**src/rtl/ahb_pkg.sv**
```systemverilog
// Shared AHB encodings and helpers.
// Used by the arbiter and its round-robin picker.
package ahb_pkg;

  typedef enum logic [1:0] {
    IDLE   = 2'b00,
    BUSY   = 2'b01,
    NONSEQ = 2'b10,
    SEQ    = 2'b11
  } htrans_e;

  localparam logic [2:0] HB_SINGLE = 3'd0;
  localparam logic [2:0] HB_INCR   = 3'd1;
  localparam logic [2:0] HB_WRAP4  = 3'd2;
  localparam logic [2:0] HB_INCR4  = 3'd3;
  localparam logic [2:0] HB_WRAP8  = 3'd4;
  localparam logic [2:0] HB_INCR8  = 3'd5;
  localparam logic [2:0] HB_WRAP16 = 3'd6;
  localparam logic [2:0] HB_INCR16 = 3'd7;

  // SEQ beats still owed after the NONSEQ of a fixed burst
  function automatic logic [3:0] burst_beats(input logic [2:0] hburst);
    logic [3:0] n;
    case (hburst)
      HB_WRAP4,  HB_INCR4:  n = 4'd3;
      HB_WRAP8,  HB_INCR8:  n = 4'd7;
      HB_WRAP16, HB_INCR16: n = 4'd15;
      default:              n = 4'd0;
    endcase
    return n;
  endfunction

endpackage

```
**src/rtl/ahb_rr_select.sv**
```systemverilog
// Round-robin picker: first requester at or after start,
// wrapping; default_idx when nobody requests.
module ahb_rr_select #(
  parameter int N  = 3,
  parameter int MW = 2
) (
  input  logic [N-1:0]  req,
  input  logic [MW-1:0] start,
  input  logic [MW-1:0] default_idx,
  output logic [MW-1:0] winner,
  output logic          any
);

  int j;

  // scan backwards so the lowest offset from start is written last
  always_comb begin
    winner = default_idx;
    any    = 1'b0;
    j      = 0;
    for (int i = N - 1; i >= 0; i--) begin
      j = int'(start) + i;
      if (j >= N) j = j - N;
      if (req[j[MW-1:0]]) begin
        winner = j[MW-1:0];
        any    = 1'b1;
      end
    end
  end

endmodule

```
**src/rtl/ahb_arbiter.sv**
```systemverilog
// Round-robin AHB arbiter with burst/lock protection
// and parking on a default master.
module ahb_arbiter
  import ahb_pkg::*;
#(
  parameter  int NUM_MASTERS    = 3,
  parameter  int DEFAULT_MASTER = 0,
  localparam int MW = (NUM_MASTERS > 1) ? $clog2(NUM_MASTERS) : 1
) (
  input  logic                   hclk,
  input  logic                   hreset,
  input  logic [NUM_MASTERS-1:0] hbusreq,
  input  logic [NUM_MASTERS-1:0] hlock,
  input  logic [1:0]             htrans,
  input  logic [2:0]             hburst,
  input  logic                   hready,
  output logic [NUM_MASTERS-1:0] hgrant,
  output logic [MW-1:0]          hmaster,
  output logic                   hmastlock
);

  localparam logic [MW-1:0] DEF = MW'(DEFAULT_MASTER);
  localparam logic [MW-1:0] LAST = MW'(NUM_MASTERS - 1);

  logic [MW-1:0] g_idx;
  logic [MW-1:0] g_nxt;
  logic [MW-1:0] start;
  logic [MW-1:0] winner;
  logic [3:0]    rem;
  logic [3:0]    rem_nxt;
  logic          any;
  logic          arb_ok;

  assign start = (hmaster == LAST) ? '0 : hmaster + 1'b1;

  ahb_rr_select #(
    .N  (NUM_MASTERS),
    .MW (MW)
  ) u_sel (
    .req         (hbusreq),
    .start       (start),
    .default_idx (DEF),
    .winner      (winner),
    .any         (any)
  );

  always_ff @(posedge hclk) begin
    if (hreset) begin
      g_idx     <= DEF;
      hmaster   <= DEF;
      hmastlock <= 1'b0;
      rem       <= '0;
    end else if (hready) begin
      g_idx     <= g_nxt;
      hmaster   <= g_idx;
      hmastlock <= hlock[g_idx];
      rem       <= rem_nxt;
    end
  end

  always_comb begin
    rem_nxt = rem;
    if (hready) begin
      case (htrans_e'(htrans))
        NONSEQ:  rem_nxt = burst_beats(hburst);
        SEQ:     if (rem != '0) rem_nxt = rem - 4'd1;
        BUSY:    rem_nxt = rem;
        default: rem_nxt = '0;
      endcase
    end
    // grant may only move once the owed beats are all taken
    arb_ok = hready & ~hlock[g_idx] & (rem_nxt == '0);
    g_nxt  = g_idx;
    if (arb_ok) g_nxt = any ? winner : DEF;
  end

  always_comb begin
    hgrant        = '0;
    hgrant[g_idx] = 1'b1;
  end

endmodule

```
**config.mk**
```make
export PLATFORM = ihp-sg13g2
export DESIGN_NAME = ahb_arbiter
export DESIGN_NICKNAME = d
export VERILOG_FILES = /design/src/rtl/ahb_pkg.sv /design/src/rtl/ahb_rr_select.sv /design/src/rtl/ahb_arbiter.sv
export SDC_FILE = /design/constraint.sdc
export NUM_CORES = 1
export LEC_CHECK = 0
export BUFFER_PORTS_ARGS = -buffer_cell sg13g2_buf_2
export CORE_AREA = 22 22 85 88
export CTS_CLUSTER_SIZE = 8
export DETAILED_ROUTE_END_ITERATION = 16
export DIE_AREA = 0 0 107 110
export GPL_ROUTABILITY_DRIVEN = 0
export SLEW_MARGIN = 20
export SYNTH_ARGS = -nofsm -noshare
export SYNTH_HDL_FRONTEND = slang
export SYNTH_HIERARCHICAL = 1
export SYNTH_SLANG_ARGS = --single-unit
```
**constraint.sdc**
```tcl
create_clock -name hclk -period 1.1 [get_ports hclk]
set_clock_uncertainty 0.05 [all_clocks]
set_input_delay 0.055 -clock hclk [delete_from_list [all_inputs] [get_ports hclk]]
set_output_delay 0.055 -clock hclk [all_outputs]
set_load 0.01 [all_outputs]
```
### After elaboration in Yosys (flattened, before gate mapping)

Cells that the tools add are included.

* input bits: 14
* flip-flop bits (word level): 9
* output and inout port bits: 6

* reductions and logical operators: 7
* equal/unequal tests: 10
* muxes and demuxes: 25
* bitwise operators: 3
* add/sub/neg operators: 7
* $lt $le $gt $ge: 8

Operators with widths (count)
* 4-bit one-hot mux with 3 select lines: 2
* 2-bit 2-to-1 mux: 8
* 3-bit equality test, second input constant: 4
* 2-bit by 3-bit less-than comparator with 1-bit output, second input constant: 4
* 1-bit binary-select mux with 2-bit select: 4
* 1-bit 2-to-1 mux: 8
* 4-bit 2-to-1 mux: 2
* 2-bit equality test, second input constant: 3
* 3-bit by 2-bit equality test with 1-bit output, second input constant: 2
* 3-bit by 2-bit >= comparator with 1-bit output, second input constant: 2
* 2-bit OR reduction: 3
* 4-bit logical NOT: 1
* 4-bit nonzero test: 1
* 2-bit by 1-bit subtractor with 2-bit output, second input constant: 2
* 4-bit by 1-bit subtractor with 4-bit output, second input constant: 1
* 2-bit by 1-bit adder with 3-bit output, second input constant: 1
* 2-bit by 2-bit adder with 3-bit output, second input constant: 1
* 2-bit by 1-bit adder with 2-bit output, second input constant: 1
* 1-bit bitwise AND: 2
* 1-bit demux with 2-bit select: 1
* 2-bit by 1-bit equality test with 1-bit output, second input constant: 1
* 2-bit by 1-bit >= comparator with 1-bit output, second input constant: 1
* 2-bit >= comparator, second input constant: 1
* 2-bit AND reduction: 1
* 3 further kinds: 3

### Depth between registers and ports, before layout

Gate-level depths: netlist of the first run.

* word-level depth: 11
* mapped depth: 7
* gate-level depth less buffers: 6

### Modules after synthesis

Netlist of the first run, hierarchy kept.

By module, submodules not included
* ahb_arbiter: cells each 75, area each 1108.5 µm², instances 1
* ahb_rr_select: cells each 14, area each 116.1 µm², instances 1

### Worst setup path after synthesis of the first run

Ideal clock, no wire load.

* path kind: reg-to-reg
* start: register rem[1]
* end: register g_idx[1]
* data required time: 0.932 ns
* buffers on the path: 0
* period minus slack after synthesis: 1.074 ns
* slack: 0.026 ns
* stages on the path, launching flop included: 7
* data arrival time: 0.906 ns
* cell sequence: dfrbpq_1 nor4_2 or3_1 nand3_1 nor3_2 nand3_1 mux2_1

* word-level cells in the longest chain between the ends: 7

Ends and longest elaborated chain
* start: declaration: line ahb_arbiter.sv:29 `logic [3:0] rem;`
* start signal: assignment: line ahb_arbiter.sv:57 `rem <= rem_nxt;`
* 4-bit by 1-bit subtractor with 4-bit output / 4-bit nonzero test (equally long branches): line ahb_arbiter.sv:66 `SEQ: if (rem != '0) rem_nxt = rem - 4'd1;`
* 4-bit 2-to-1 mux: line ahb_arbiter.sv:66
* 4-bit one-hot mux with 3 select lines: line ahb_arbiter.sv:64 `case (htrans_e'(htrans))`
* 4-bit 2-to-1 mux *: line ahb_arbiter.sv:63 `if (hready) begin`
* 4-bit logical NOT *: line ahb_arbiter.sv:72 `arb_ok = hready & ~hlock[g_idx] & (rem_nxt == '0);`
* 1-bit bitwise AND *: line ahb_arbiter.sv:72
* 2-bit AND reduction (no source line) *
* end signal: assignment: line ahb_arbiter.sv:54 `g_idx <= g_nxt;`
* end: declaration: line ahb_arbiter.sv:25 `logic [MW-1:0] g_idx;`

Mark *: on every way between the ends. The rest lies on a longest branch, timed or not.
A chain may end at the register's enable or synchronous reset.

### Worst setup path in the final report of the first run

* start: register rem[2]
* end: register g_idx[0]

Same word-level chain as after synthesis.

==> summary.md, run 1 <==
| Metric | Value |
|---|---|
| Power Dens Cells | 452 nW/µm² |
| Root Buffer | buf_2 |
| Hold WS | 27.6 ps |
| GRT overflow | 0 |
| Die Wd | 107 µm |
| Worst hold-check path type | in -> reg |
| Crit-path slowest cell | dfrbpq_2 |
| Worst Hold Launch | hreset |
| VDD IR max | 2.42 mV |
| Tap Count | 0 |
| Buffers and inverters on the worst path | 1 |
| Ys flop type | dfrbpq_1 |
| Total Routing Usage GR | 3.47% |
| Routed wire per std cell | 19.6 µm |
| Yosys top cell area share | 36.0% |
| IO Count | 20 |
| Cells on worst reg2reg path | 7 |
| Ys Warns | 4 |
| Register area | 448 µm² |
| Max-Cap Viols | 0 |
| CP peak stage delay | 200 ps |
| Area Growth Syn to Fin | 29.2% |
| Slew headroom | 94.3% |
| Max-slew violation count | 0 |
| CP endpoint kind | register |
| Max-fanout violation count | 0 |
| CTS Buf Count | 3 |
| Fin util | 39.2% |
| Final Setup Violations | 2 |
| Register area share after synthesis | 36.0% |
| Clock transition at path regs | 50 ps |
| Area taken by multi-input logic gates | 693 µm² |
| Via density | 5.28 |
| Post-Syn Area | 1220 µm² |
| Final worst slack | -42.3 ps |
| Post-cts hold buffer count | 0 |
| Die Ht | 110 µm |
| DP HPWL | 2190 µm |
| Worst flop-to-flop path endpoint | g_idx[0] |
| Worst EP arrival | 1130 ps |
| Minimum clock period | 1140 ps |
| Largest net degree at the start of global routing | 9 |
| Share of cells above drive strength 1 | 25.2% |
| Period utilisation layout | 104% |
| Yosys reg bits | 9 |
| DRC viols | 0 |
| Max FO, Critical Path | 4 |
| WL final | 2640 µm |
| Top delay family on crit path | compound AO/OA/AOI/OAI gates |
| Core ar. | 4040 µm² |
| Setup slack after placement | -65.4 ps |
| R2R Setup Slk | -40 ps |
| IO buf count | 18 |
| FP Rows | 17 |
| Hold path cells | 2 |
| Fin. Hold Viols | 0 |
| Initial Utilization | 30.3% |
| Most used cell, CP | o21ai_1 |
| H-tree levels | 1 |
| Yosys cell types | 23 |
| Commonest cells post-synth | 11 x nand2_1, 11 x nor2_1, 10 x o21ai_1, 9 x dfrbpq_1, 7 x nor2b_1 |
| Worst-Margin Slew | 143 ps |
| Violated checks | setup timing |
| Remaining antenna violation count | 0 |
| CTS sink count | 9 |
| Synth Instances | 89 |
| Max Fclk | 875 MHz |
| Fillers | 286 |
| Avg Inst Size Synth | 13.8 µm² |
| Die area | 11800 µm² |
| CP startpoint kind | register |
| Clock Latency Late Sink | 160 ps |
| CP cell instances | buf_4, o21ai_1, o21ai_1, a21o_1, a22oi_1, nand3_1, mux2_1 |
| Vias in the first global route | 716 |
| RSZ-0062 raised after global routing | yes |
| Area leader, netlist | dfrbpq_1 |
| ANT cells | 0 |
| Total leakage power | 156 nW |
| Initial antenna violation count | 0 |
| DRT Pass-1 Iters | 4 |
| Clk buf depth | 2 |
| Cell Count, Final, Fillers Out | 135 |
| First-pass GRT wire length | 4370 µm |
| DR iter-0 viols | 52 |
| Critical path type | reg -> reg |
| Vias | 713 |
| Pwr Total | 0.000715 W |
| # placed instances | 128 |
| Reg2reg start | rem[2] |
| TritonCTS clock tree | built |
| Fin nets | 150 |
| Most area-consuming cells after synthesis | dfrbpq_1 36%, o21ai_1 7.4%, nand2_1 6.5%, nor2_1 6.5%, nor2b_1 5.2% |
| Hold endpoint | rem[3] |
| Outcome | finished with violations |
| Critical Path RT | 1090 ps |
==> power breakdown <==
part           switching [W]  total (W)  internal [W]
Clock              0.0000679   0.000125     0.0000568
Combinational      0.0000627   0.000124     0.0000615
Sequential        0.00000700   0.000466      0.000459
Total               0.000138   0.000715      0.000577
==> kinds of logic (layout without fill, tap and decap cells) <==
kind of cell    Yosys count  after routing  synth area share (%)
buf+inv                   8             45                  6.96
mux                       3              3                  4.44
compound gates           21             21                  16.6
other cells               2             11                  1.19
simple gates             46             46                  34.8
flops                     9              9                  36.0
==> layout make-up <==
type	count	area share, %
clock buffers	3	1.72
clock inverters	1	0.344
repair buffers	34	18.2
inverters	7	2.52
multi-input cells	70	43.8
flip-flops and latches	9	28.3
tie cells	11	5.05
==> per-layer routing <==
layer,global-route usage (%),wire [µm],share of wire (%),vias up
Metal3,5.10,1190,45,22
Metal4,0.204,121,4.6,0
Metal1,-,-,-,388
Metal5,0,0,0,-
Metal2,9.03,1330,50,303
==> worst max-delay path by stage <==
| stage | from | endpoint | slack, ps | depth (start not counted) |
|---|---|---|---|---|
| floorplan | rem[1] | g_idx[1] | 30 | 6 |
| global placement | rem[0] | g_idx[0] | -40 | 6 |
| detailed placement | rem[0] | g_idx[1] | -70 | 6 |
| CTS | rem[2] | g_idx[1] | -50 | 7 |
| global route | rem[0] | g_idx[0] | -130 | 6 |
| finish | rem[2] | g_idx[0] | -40 | 7 |
==> through the flow <==
stage / TNS (ps) / cell area (µm²)
floorplan: 0 / 1290
global placement: -83.5 / 1510
detailed placement: -122 / 1510
CTS: -84.3 / 1590
global route: -243 / 1580
finish: -82.4 / 1580
==> flip-flops by register name, indices dropped and copies added (netlist names) <==
register	cells
rem	4
g_idx	2
hmaster	2
hmastlock	1
==> timing repair <==
item                                    4_1_cts  5_1_grt
resized for setup                             4        2
endpoints found under the setup margin        2        3
pin swaps                                     7        1
setup buffers                                 5        0
==> cells in the final DEF, fill, tap and decap left out <==
cell | synthesis | final
and2_1 | 5 | 5
dfrbpq_1 | 9 | 5
tiehi | 1 | 9
nor3_1 | 1 | 1
tielo | 1 | 2
nor4_1 | 1 | 1
nor2b_2 | 0 | 1
inv_2 | 1 | 1
buf_1 | 0 | 14
a21o_1 | 2 | 2
a22oi_1 | 3 | 3
nor3_2 | 2 | 2
mux2_1 | 3 | 3
dfrbpq_2 | 0 | 4
o21ai_1 | 10 | 10
nand2b_2 | 1 | 1
nand3_1 | 2 | 2
inv_1 | 6 | 7
a21oi_2 | 0 | 1
nor2_1 | 11 | 11
nor4_2 | 1 | 1
nand3b_1 | 2 | 2
buf_4 | 0 | 1
nor2b_1 | 7 | 6
a21oi_1 | 6 | 5
buf_2 | 0 | 22
nand2_1 | 11 | 11
or3_1 | 2 | 2
(Power assumes the default switching activity.)
==> inputs of run 2 (changes only) <==
--- a/config.mk
+++ b/config.mk
@@ -11,6 +11,7 @@
 export DETAILED_ROUTE_END_ITERATION = 16
 export DIE_AREA = 0 0 107 110
 export GPL_ROUTABILITY_DRIVEN = 0
+export SKIP_CTS_REPAIR_TIMING = 1
 export SLEW_MARGIN = 20
 export SYNTH_ARGS = -nofsm -noshare
 export SYNTH_HDL_FRONTEND = slang
==> summary.md, run 2 (synthesis gave the netlist of run 1 again) <==
| Metric | Value |
|---|---|
| Reg power frac | 65.7% (+0.5 points) |
| Clock network fraction of design power | 17.6% (about the same) |
| Cell area after placement | 1510 µm² (unchanged) |
| Die area | 11800 µm² (unchanged) |
| DRC viols | 0 (unchanged) |
| Fin nets | 147 (-2.0%) |
| CTS Buf Count | 3 (unchanged) |
| Max Fclk | 864 MHz (-1.4%) |
| Clk buf depth | 2 (unchanged) |
| WL final | 2590 µm (-2.0%) |
| Worst-Margin Slew | 147 ps (+4.20 ps) |
| Die Ht | 110 µm (unchanged) |
| IO buf count | 18 (unchanged) |
| FP Rows | 17 (unchanged) |
| GRT overflow | 0 (unchanged) |
| CTS sink count | 9 (unchanged) |
| Remaining antenna violation count | 0 (unchanged) |
| Share of cells above drive strength 1 | 24.2% (-0.94 points) |
| Crit-path slowest cell | dfrbpq_1 |
| H-tree levels | 1 (unchanged) |
| Top flop regs | rem: 4 flops, g_idx: 2 flops, hmaster: 2 flops |
| Via density | 5.36 (+1.6%) |
| Switch share | 19.1% (-0.17 points) |
| First-pass GRT wire length | 4180 µm (-4.4%) |
| Total Routing Usage GR | 3.30% (-0.17 points) |
| Period utilisation layout | 105% (+1.4 points) |
| Fin. Hold Viols | 0 (unchanged) |
| Clock transition at path regs | 50 ps (about the same) |
| Initial Utilization | 30.3% (unchanged) |
| # placed instances | 128 (unchanged) |
| Slew headroom | 94.1% (-0.17 points) |
| Largest register FFs | 4 (unchanged) |
| DR iter-0 viols | 33 (-37%) |
| CP cell instances | mux2_1, a22oi_1, nand2_1, nor3_2, nand3_1, mux2_1 |
| Internal power | 0.000573 W (-0.78%) |
| Commonest cells after routing, fill and taps aside | 22 x buf_2, 11 x nor2_1, 11 x nand2_1, 11 x buf_1, 10 x o21ai_1 |
| Buffers and inverters on the worst path | 0 (-1) |
| CP endpoint kind | register |
| VDD IR max | 4.60 mV (+90%) |
| Critical Path RT | 1090 ps (about the same) |
| Design area | 1550 µm² (-1.7%) |
| Outcome | finished with violations |
| Die Wd | 107 µm (unchanged) |
| Cell Count, Final, Fillers Out | 132 (-2.2%) |
| Max FO, Critical Path | 2 (-2) |
| Vias in the first global route | 694 (-3.1%) |
| Logic pwr share | 16.7% (-0.7 points) |
| ANT cells | 0 (unchanged) |
| RSZ-0062 raised after global routing | yes |
| CP peak stage delay | 210 ps (about the same) |
| Top reg by flops | rem |
| IO Count | 20 (unchanged) |
| Clock Latency Late Sink | 150 ps (about the same) |
| Largest net degree at the start of global routing | 9 (unchanged) |
| Max-Cap Viols | 0 (unchanged) |
| DP HPWL | 2190 µm (unchanged) |
| CP startpoint kind | register |
| Initial antenna violation count | 0 (unchanged) |
| Most common cell after layout, fill and taps aside | buf_2 |
| Final Setup Violations | 2 (unchanged) |
| Worst EP arrival | 1150 ps (+20 ps) |
| Routed wire per std cell | 19.6 µm (+0.26%) |
| Vias | 708 (-0.70%) |
| Violated checks | setup timing |
| DRT Pass-1 Iters | 4 (unchanged) |
| Area Growth Syn to Fin | 27.0% |
| TritonCTS clock tree | built |
| Power Dens Cells | 455 nW/µm² (+0.75%) |
| Minimum clock period | 1160 ps (+15.7 ps) |
| Psw | 0.000135 W (-1.8%) |
| Most used cell, CP | mux2_1 |
| Setup slack after placement | -65.4 ps (unchanged) |
| Max-fanout violation count | 0 (unchanged) |
| Tap Count | 0 (unchanged) |
| Top delay family on crit path | multiplexers |
| Core ar. | 4040 µm² (unchanged) |
| Critical path type | reg -> reg |
| Hold WS | 27.6 ps (-0.0619 ps) |
| Max-slew violation count | 0 (unchanged) |
| Worst hold-check path type | in -> reg |
| Total leakage power | 157 nW (+0.70%) |
| Fin Setup TNS | -109 ps (-26.4 ps) |
| Root Buffer | buf_2 |
| Final worst slack | -58.0 ps (-15.7 ps) |
==> run 2: final timing paths <==
path,from,end,slack [ps],cells after the start
max,g_idx[0],g_idx[1],-60,6
min,hreset,rem[3],30,2
max reg2reg,g_idx[0],g_idx[1],-60,6
min reg2reg,hmastlock,hmastlock,290,2
==> run 2: stage by stage <==
step	power, W	util (%)
2_1_floorplan	0.000541	-
3_3_place_gp	0.000584	37.4
6_report	0.000708	38.5
5_1_grt	0.000741	38.5
4_1_cts	0.000710	38.2
3_5_place_dp	0.000588	37.4
==> run 2: cell type report <==
class | count | area, µm²
clock inverters | 1 | 5.44
clock buffers | 3 | 27.2
flip-flops and latches | 9 | 446
repair buffers | 31 | 267
tie cells | 11 | 79.8
inverters | 7 | 39.9
fillers | 289 | 2490
multi-input cells | 70 | 689
==> run 2: power by group through the flow <==
| stage | Clock, W | Sequential (W) | Combinational (W) |
|---|---|---|---|
| floorplan | 0 | 0.000471 | 0.0000693 |
| global placement | 0 | 0.000470 | 0.000114 |
| detailed placement | 0 | 0.000470 | 0.000117 |
| CTS | 0.000129 | 0.000463 | 0.000117 |
| global route | 0.000144 | 0.000465 | 0.000132 |
| finish | 0.000124 | 0.000465 | 0.000119 |
==> run 2: metal layers <==
layer / share of wire (%) / wire length, µm / global-route usage (%)
Metal2: 49 / 1260 / 8.46
Metal3: 46 / 1190 / 4.94
Metal4: 5.1 / 133 / 0.204
Metal5: 0 / 0 / 0
==> inputs of run 3 (changes only) <==
--- a/config.mk
+++ b/config.mk
@@ -11,6 +11,7 @@
 export DETAILED_ROUTE_END_ITERATION = 16
 export DIE_AREA = 0 0 107 110
 export GPL_ROUTABILITY_DRIVEN = 0
+export SETUP_SLACK_MARGIN = 0.2
 export SKIP_CTS_REPAIR_TIMING = 1
 export SLEW_MARGIN = 20
 export SYNTH_ARGS = -nofsm -noshare
==> summary.md, run 3 (synthesis gave the netlist of run 1 again) <==
| Metric | Value |
|---|---|
| Commonest cells after routing, fill and taps aside | 21 x buf_2, 13 x buf_1, 11 x nor2_1, 11 x nand2_1, 10 x o21ai_1 |
| Period utilisation layout | 107% (+1.7 points) |
| Worst-Margin Slew | 140 ps (-7.35 ps) |
| Largest net degree at the start of global routing | 9 (unchanged) |
| Routed wire per std cell | 19.4 µm (-1.3%) |
| Critical Path RT | 1090 ps (about the same) |
| Routed wl Metal3 | 1160 µm (-3.1%) |
| Max Fclk | 850 MHz (-1.6%) |
| Minimum clock period | 1180 ps (+18.7 ps) |
| Slew headroom | 94.4% (+0.29 points) |
| Remaining antenna violation count | 0 (unchanged) |
| FP Rows | 17 (unchanged) |
| WL final | 2570 µm (-0.58%) |
| Logic pwr share | 17.0% (+0.3 points) |
| Fin util | 39.1% (+0.58 points) |
| Cell Count, Final, Fillers Out | 133 (+0.76%) |
| Initial antenna violation count | 0 (unchanged) |
| R2R Setup Slk | -80 ps (-20 ps) |
| Fin nets | 148 (+0.68%) |
| Die Ht | 110 µm (unchanged) |
| Most common cell after layout, fill and taps aside | buf_2 |
| Power Dens Cells | 452 nW/µm² (-0.76%) |
| DRC viols | 0 (unchanged) |
| Max-slew violation count | 0 (unchanged) |
| Final worst slack | -76.7 ps (-18.7 ps) |
| Worst flop-to-flop path endpoint | g_idx[1] |
| IO Count | 20 (unchanged) |
| Clock network fraction of design power | 17.7% (about the same) |
| GRT overflow | 0 (unchanged) |
| Final Setup Violations | 2 (unchanged) |
| Worst hold-check path type | in -> reg |
| H-tree levels | 1 (unchanged) |
| Clock Latency Late Sink | 160 ps (about the same) |
| RSZ-0062 raised after global routing | yes |
| TritonCTS clock tree | built |
| Tap Count | 0 (unchanged) |
| DR iter-0 viols | 70 (+110%) |
| Register area | 450 µm² (+0.81%) |
| VDD IR max | 4.48 mV (-2.5%) |
| Worst EP arrival | 1160 ps (about the same) |
| # placed instances | 126 (-1.6%) |
| Share of cells above drive strength 1 | 26.3% (+2.1 points) |
| DRT Pass-1 Iters | 4 (unchanged) |
| ANT cells | 0 (unchanged) |
| Core ar. | 4040 µm² (unchanged) |
| Area Growth Syn to Fin | 28.9% |
| Clock transition at path regs | 60 ps (about the same) |
| Total Routing Usage GR | 3.16% (-0.13 points) |
| Via density | 5.08 (-5.2%) |
| Violated checks | setup timing |
| CTS sink count | 9 (unchanged) |
| Hold path cells | 2 (unchanged) |
| Metal2 wire length | 1370 µm (+8.3%) |
| Cells on worst reg2reg path | 6 (unchanged) |
| Design area | 1580 µm² (+1.5%) |
| Reg2reg start | rem[1] |
| Clk buf depth | 2 (unchanged) |
| Top reg by flops | rem |
| IO buf count | 18 (unchanged) |
| First-pass GRT wire length | 4030 µm (-3.4%) |
| CP endpoint kind | register |
| Max FO, Critical Path | 3 (+1) |
| Outcome | finished with violations |
| CP startpoint kind | register |
| CTS Buf Count | 3 (unchanged) |
| Top flop regs | rem: 4 flops, g_idx: 2 flops, hmaster: 2 flops |
| Cell area after placement | 1500 µm² (-0.72%) |
| DP HPWL | 2150 µm (-2.0%) |
| Total leakage power | 157 nW (about the same) |
| Fillers | 279 (-3.5%) |
| Reg power frac | 65.3% (-0.4 points) |
| Worst Hold Launch | hreset |
| Die area | 11800 µm² (unchanged) |
| Internal power | 0.000574 W (+0.25%) |
| Area taken by multi-input logic gates | 704 µm² (+2.1%) |
| Switch share | 19.5% (+0.40 points) |
| Routed Metal4 length | 51 µm (-62%) |
| Die Wd | 107 µm (unchanged) |
| Vias in the first global route | 677 (-2.4%) |
| Initial Utilization | 30.3% (unchanged) |
| Hold endpoint | hmaster[0] |
| Psw | 0.000139 W (+2.8%) |
| Critical path type | reg -> reg |
| Fin. Hold Viols | 0 (unchanged) |
| Max-Cap Viols | 0 (unchanged) |
| Max-fanout violation count | 0 (unchanged) |
| Root Buffer | buf_2 |
| Vias | 676 (-4.5%) |
| Largest register FFs | 4 (unchanged) |
-- run 3: area by class of cell --
type / instances / area share (%)
multi-input cells: 70 / 44.6
tie cells: 11 / 5.06
clock inverters: 1 / 0.345
clock buffers: 3 / 1.72
repair buffers: 32 / 17.2
inverters: 7 / 2.53
flip-flops and latches: 9 / 28.5
-- run 3: worst max-delay path by stage --
stage          startpoint        to  slack (ps)  cells past startpoint
5_1_grt            rem[1]  g_idx[1]        -170                      6
4_1_cts            rem[0]  g_idx[0]         -90                      6
3_3_place_gp       rem[0]  g_idx[0]         -30                      6
2_1_floorplan    g_idx[0]  g_idx[1]          60                      6
6_report           rem[1]  g_idx[1]         -80                      6
3_5_place_dp       rem[0]  g_idx[0]         -70                      6
-- run 3: worst max-delay path, cell delays in order (launching register included) --
cell and delay [ps]:
dfrbpq_2 210, nor4_2 150, or3_1 120, nand3_1 110
nor3_2 90, nand3_1 150, mux2_1 170
-- run 3: per-layer routing --
layer | part of all wire [%] | track usage [%] | vias to the layer above
Metal5 | 0 | 0 | -
Metal4 | 2.0 | 0 | 0
Metal1 | - | - | 385
Metal3 | 45 | 5.03 | 18
Metal2 | 53 | 7.92 | 273
-- run 3: stage by stage --
step	power, W	setup slack (ps)	hold slack (ps)	TNS, ps
after CTS	0.000714	-89.5	21.8	-179
after global placement	0.000584	-27.9	196	-51.8
final	0.000713	-76.7	21.7	-152
after detailed placement	0.000589	-65.8	198	-131
after global routing	0.000744	-175	21.3	-354
after floorplan	0.000542	59.3	57.7	0
-- run 3: power by group through the flow --
| stage | combinational [W] | sequential [W] | clock (W) |
|---|---|---|---|
| 2_1_floorplan | 0.0000694 | 0.000473 | 0 |
| 4_1_cts | 0.000117 | 0.000464 | 0.000133 |
| 6_report | 0.000121 | 0.000466 | 0.000126 |
| 3_5_place_dp | 0.000117 | 0.000472 | 0 |
| 3_3_place_gp | 0.000113 | 0.000471 | 0 |
| 5_1_grt | 0.000135 | 0.000466 | 0.000144 |
